<file path="src/rtl/instr_rom_fetch.sv">
// ----------------------------------------------------------------------------
// instr_rom_fetch
//
// Instruction ROM with a program-load write port and a LATENCY-stage fetch
// pipeline. Each fetch reads one word at the cycle it is accepted. The result
// then moves through the stage registers. The last stage drives the response
// outputs directly.
//
// Ports
//   clk        in   1       rising-edge clock
//   reset      in   1       synchronous active-high reset
//   req_valid  in   1       fetch request present
//   req_ready  out  1       request may be accepted this cycle
//   address    in   32      byte address of the fetch
//   flush      in   1       drop every in-flight fetch (taken branch)
//   rsp_valid  out  1       response word valid
//   rsp_ready  in   1       consumer takes the response this cycle
//   out        out  DATA_W  fetched instruction
//   halt       out  1       response address was out of range
//   fault      out  1       response address was misaligned
//   load_en    in   1       program-load write strobe
//   load_addr  in   AW      word index written
//   load_data  in   DATA_W  word written
// ----------------------------------------------------------------------------
module instr_rom_fetch #(
    parameter int                DATA_W    = 32,
    parameter int                DEPTH     = 64,
    parameter int                LATENCY   = 1,
    parameter logic [DATA_W-1:0] HALT_WORD = '1,
    localparam int               AW        = (DEPTH > 1) ? $clog2(DEPTH) : 1
) (
    input  logic              clk,
    input  logic              reset,
    input  logic              req_valid,
    output logic              req_ready,
    input  logic [31:0]       address,
    input  logic              flush,
    output logic              rsp_valid,
    input  logic              rsp_ready,
    output logic [DATA_W-1:0] out,
    output logic              halt,
    output logic              fault,
    input  logic              load_en,
    input  logic [AW-1:0]     load_addr,
    input  logic [DATA_W-1:0] load_data
);

    // Instruction storage. Reset does not clear it.
    logic [DATA_W-1:0] mem_q [DEPTH];

    // Per-stage state. Stage LATENCY-1 is the response stage.
    logic              vld_q   [LATENCY];
    logic              vld_d   [LATENCY];
    logic [DATA_W-1:0] data_q  [LATENCY];
    logic [DATA_W-1:0] data_d  [LATENCY];
    logic              halt_q  [LATENCY];
    logic              halt_d  [LATENCY];
    logic              fault_q [LATENCY];
    logic              fault_d [LATENCY];

    logic [AW-1:0]     rd_idx_s;
    logic              oor_s;
    logic              mis_s;
    logic              advance_s;
    logic              accept_s;
    logic [DATA_W-1:0] rd_word_s;

    assign rd_idx_s  = address[AW+1:2];
    // Any set bit above the word-index field means the address is >= 4*DEPTH.
    assign oor_s     = |address[31:AW+2];
    assign mis_s     = |address[1:0];
    assign rd_word_s = mem_q[rd_idx_s];

    // The pipeline moves when the consumer takes the response or the
    // response slot is empty.
    assign advance_s = rsp_ready || !vld_q[LATENCY-1];
    assign req_ready = advance_s && !reset;
    assign accept_s  = req_valid && req_ready && !flush;

    // Program-load write port. The read above sees the pre-write contents,
    // so a same-cycle load to the fetched index returns the old word.
    always_ff @(posedge clk) begin
        if (load_en && !reset) begin
            mem_q[load_addr] <= load_data;
        end
    end

    // Next-state logic for the stages: flush, shift, or hold.
    always_comb begin
        vld_d   = vld_q;
        data_d  = data_q;
        halt_d  = halt_q;
        fault_d = fault_q;
        if (flush) begin
            for (int i = 0; i < LATENCY; i++) begin
                vld_d[i]   = 1'b0;
                data_d[i]  = '0;
                halt_d[i]  = 1'b0;
                fault_d[i] = 1'b0;
            end
        end else if (advance_s) begin
            // Bubbles enter with all fields zero. Response outputs are
            // therefore zero whenever rsp_valid is low.
            vld_d[0]   = accept_s;
            data_d[0]  = !accept_s ? '0 : (oor_s ? HALT_WORD : rd_word_s);
            halt_d[0]  = accept_s && oor_s;
            fault_d[0] = accept_s && mis_s && !oor_s;
            for (int i = 1; i < LATENCY; i++) begin
                vld_d[i]   = vld_q[i-1];
                data_d[i]  = data_q[i-1];
                halt_d[i]  = halt_q[i-1];
                fault_d[i] = fault_q[i-1];
            end
        end else begin
            vld_d   = vld_q;
            data_d  = data_q;
            halt_d  = halt_q;
            fault_d = fault_q;
        end
    end

    // Stage registers with synchronous reset.
    always_ff @(posedge clk) begin
        if (reset) begin
            for (int i = 0; i < LATENCY; i++) begin
                vld_q[i]   <= 1'b0;
                data_q[i]  <= '0;
                halt_q[i]  <= 1'b0;
                fault_q[i] <= 1'b0;
            end
        end else begin
            vld_q   <= vld_d;
            data_q  <= data_d;
            halt_q  <= halt_d;
            fault_q <= fault_d;
        end
    end

    assign rsp_valid = vld_q[LATENCY-1];
    assign out       = data_q[LATENCY-1];
    assign halt      = halt_q[LATENCY-1];
    assign fault     = fault_q[LATENCY-1];

endmodule

</file>
<file path="config.mk">
export PLATFORM = asap7
export DESIGN_NAME = instr_rom_fetch
export DESIGN_NICKNAME = d
export VERILOG_FILES = /design/src/rtl/instr_rom_fetch.sv
export SDC_FILE = /design/constraint.sdc
export NUM_CORES = 2
export LEC_CHECK = 0
export BUFFER_PORTS_ARGS = -buffer_cell BUFx4_ASAP7_75t_R
export CORE_MARGIN = 2.5
export CORE_UTILIZATION = 30
export CORNER = TC
export DETAILED_ROUTE_END_ITERATION = 8
export GPL_TIMING_DRIVEN = 1
export HOLD_SLACK_MARGIN = 8.0
export PLACE_DENSITY_LB_ADDON = 0.15
export REMOVE_ABC_BUFFERS = 1
export SETUP_SLACK_MARGIN = 2.0
export SYNTH_ARGS = -nofsm -noshare
export SYNTH_HDL_FRONTEND = slang
export SYNTH_SLANG_ARGS = --single-unit
</file>
<file path="constraint.sdc">
# times in ps, capacitances in fF
create_clock -name clk -period 500 [get_ports clk]
set_input_delay 125 -clock clk [delete_from_list [all_inputs] [get_ports clk]]
set_output_delay 125 -clock clk [all_outputs]
set_load 10 [all_outputs]
</file>
==> impl_results.md <==
* Maximum vdd ir drop at 5400 uV
* Share of synthesized cell area in full adder, half adder and majority cells at 0
* Per-cell routed wire length at 3.86 um
* Fraction of final layout cells sized beyond drive strength 1 at 0.221
* Leakage component of the power at 1330 nW
* Antenna diode count at 0
* Critical path startpoint category: input port
* Final min period at 420 ps
* Slowest stage delay, CP at 80 ps
* Total half-perimeter wirelength after legalization and detailed placement at 28.9 mm
* Pin count of the biggest net entering global routing at 65
* Total Power Consumption at 13.7 mW
* Antenna violation net count after detailed routing at 0
* Power per standard cell area at 9240 nW/um2
* Global placement routability congestion at 0.572
* Number of design-rule violations left by the first detailed-router iteration at 2380
* Share of the synthesized area in the top cell type at 0.440
* Share of flip-flops with an asynchronous set or reset after synthesis at 0
* Number of post-CTS setup repair buffers at 0
* Max Cap Viol at 0
* Residual overflow from global routing at 0
* FF/Latch Area at 607 um2
* Top flip-flop cell by instance count after synthesis: DFFHQNx1_ASAP7_75t_R
* Width of the die at 72.9 um
* Area post-placement at 1410 um2
* Via density at 8.47
* Most frequent cell on the critical path: OR3x1_ASAP7_75t_R
* Result of the run: finished clean
* Total Nets Final at 10800
* Clock Tree Buf Depth at 4
* Number of placement rows at 250
* Clk root buf: BUFx16f_ASAP7_75t_R
* Synth Warn # at 1
* Clock transition at the registers of the reported paths at 16 ps
* Post-synth top area cell: DFFHQNx1_ASAP7_75t_R
* Dominant cells by area after synthesis: DFFHQNx1_ASAP7_75t_R 44%, AO21x1_ASAP7_75t_R 14%, NOR2x1_ASAP7_75t_R 13%
* DRC violations left at 0
* Layout filler cell count at 20400
* Xor/xnor share of the synthesized area at 0
* Ordered cell list for the critical path: BUFx8 > BUFx3 > BUFx10 > OA211x2 > AOI211x1 > OR3x1 > AND3x1 > OR3x1 > AO221x1
* Initial cell density of the core at 0.302
* Area growth from synthesis to final layout at 6.96%
* Vias in the first global route at 82200
* Most common library cells after synthesis: 2274 x AO21x1_ASAP7_75t_R, 2083 x DFFHQNx1_ASAP7_75t_R, 2052 x NOR2x1_ASAP7_75t_R
* Max-slew violations at 0
* HP Class: input port to flop
* Final number of setup-violating endpoints at 0
* Die area at 5310 um2
* First-pass GRT wire length at 60.4 mm
* Complex-gate fraction of the synthesized area at 0.252
* Main combinational cell family by area after synthesis: compound AO/OA/AOI/OAI gates
* Unrepaired setup endpoints after global routing: no
* Combined area of the multi-input logic cells at 661 um2
* Slew headroom at 0.0312
* Core box area at 4580 um2
* # port buffers at 111
* Top fanout value on the critical path at 38
* Count of state elements after synthesis at 2083
* TritonCTS clock tree: built
* Simple-gate portion of the synthesized area at 0.226
* Final Hold Violating Endpoints at 0
* Critical Path Sink Type: flop
* Arrival time worst endpoint at 528 ps
* Cell count after synthesis at 10900
* Top-level port count at 112
* Worst Max-Slew Pin Slew at 310 ps
* Post-Route Skew at 13.7 ps
* Clock insertion delay at the later pin of the skew report at 132 ps
* Slowest stage cell, crit path: OA211x2_ASAP7_75t_R
* Cell Area, Synth at 1380 um2
* Area of all placed cells without fillers at 1480 um2
* Total global-route track usage at 0.0965
* Part of the Yosys area used for sequential elements at 0.440
* Required arrival time at the worst endpoint at 608 ps
* Inserted Clock Buffers at 123
* Path type of the worst setup path: input port to flop
* Mean cell area of the mapped netlist at 0.127 um2
* Die height at 72.9 um
* Count of unique library cells instantiated by Yosys at 30
* Top achievable clock speed at 2380 MHz
* Most frequent cell after synthesis: AO21x1_ASAP7_75t_R
* First-pass iteration count of the detailed router at 4
* Total Routed Length at 44.5 mm
* Portion of the clock cycle consumed by the worst path in the final layout at 0.840
* Vias post-DR at 97700
* CTS sink cnt at 2083
* Number of levels in the clock H-tree at 3
[flip-flops by register name, indices dropped and copies added, names as in the netlist]
register   flops
out           32
fault          1
mem_q       2048
halt           1
rsp_valid      1
[metrics by stage]
stage / instances / setup slack [ps] / hold WS (ps) / TNS, ps / util
3_3_place_gp: 11300 / -28.9 / 53.0 / -282 / 0.308
4_1_cts: 11500 / 69.3 / 8.87 / 0 / 0.323
3_5_place_dp: 11300 / -28.1 / 53.0 / -305 / 0.308
2_1_floorplan: 9818 / -425 / 50.7 / -18481 / -
5_1_grt: 11500 / 80.5 / 26.6 / 0 / 0.323
6_report: 11500 / 79.9 / 40.9 / 0 / 0.323
[placed cells by master (no fill, tap or decap), types with 2 or more instances in the layout]
cell type and count:
INVx4_ASAP7_75t_R 2, OR4x1_ASAP7_75t_R 193, OA211x2_ASAP7_75t_R 845, BUFx4f_ASAP7_75t_R 21, INVx8_ASAP7_75t_R 4, OA21x2_ASAP7_75t_R 116, BUFx3_ASAP7_75t_R 345, INVx1_ASAP7_75t_R 710
INVx2_ASAP7_75t_R 2, BUFx24_ASAP7_75t_R 126, OAI21x1_ASAP7_75t_R 14, AO222x2_ASAP7_75t_R 20, OR3x1_ASAP7_75t_R 85, AND4x1_ASAP7_75t_R 12, OR5x1_ASAP7_75t_R 4, NAND2x1_ASAP7_75t_R 678
AO32x1_ASAP7_75t_R 2, BUFx4_ASAP7_75t_R 107, AO221x1_ASAP7_75t_R 20, OR2x2_ASAP7_75t_R 161, BUFx6f_ASAP7_75t_R 248, BUFx2_ASAP7_75t_R 18, AO33x2_ASAP7_75t_R 2, BUFx16f_ASAP7_75t_R 9
AOI21x1_ASAP7_75t_R 30, AND2x2_ASAP7_75t_R 259, INVx3_ASAP7_75t_R 14, AO21x1_ASAP7_75t_R 2274, AOI211x1_ASAP7_75t_R 153, INVx5_ASAP7_75t_R 3, AND3x1_ASAP7_75t_R 95, BUFx10_ASAP7_75t_R 69
OA33x2_ASAP7_75t_R 2, DFFHQNx1_ASAP7_75t_R 2083, NOR2x1_ASAP7_75t_R 2052
[layout make-up]
class                   count  share of cell area
clock inverters            20             0.00131
multi-input cells        7019               0.448
well taps                 752              0.0148
clock buffers             203              0.0460
inverters                 716              0.0214
repair buffers            743              0.0580
flip-flops and latches   2083               0.411
[what timing repair did]
action / 4_1_cts / 5_1_grt
hold buffers: 4 / 0
hold endpoints to repair: 2 / 0
gates resized for setup: 0 / 0
[power breakdown]
group / switching [mW] / internal, mW / total [mW]
Clock: 1.87 / 3.02 / 4.89
Combinational: 0.962 / 1.26 / 2.23
Sequential: 0.509 / 6.03 / 6.54
[per-layer routing]
metal	up-vias	wire, um	track usage
M5	6	676	0.0105
M7	-	7	0
M2	56800	19500	0.242
M6	2	5	0.0000926
M4	373	3240	0.0181
M3	4814	21100	0.196
M1	35800	-	-
[worst max-delay path, delay by kind of cell]
kind,cells,cell delay (ps)
AND/OR/NAND/NOR,3,87
buffers and inverters,3,101
AO/OA/AOI/OAI,3,128
[final timing paths]
kind	slack (ps)	cells after the start	start	to
hold reg to reg	53	1	fault	fault
setup / recovery	80	9	address[3]	out[13]
setup reg to reg	175	3	rsp_valid	out[5]
hold / removal	41	4	address[1]	fault
[cells by family (layout without fill, tap and decap cells)]
| logic type | after synthesis | count (layout) |
|---|---|---|
| buffers and inverters | 1810 | 1682 |
| AND/OR/NAND/NOR | 3540 | 3540 |
| flip-flops | 2083 | 2083 |
| AO/OA/AOI/OAI | 3479 | 3479 |
(Power assumes the default switching activity.)
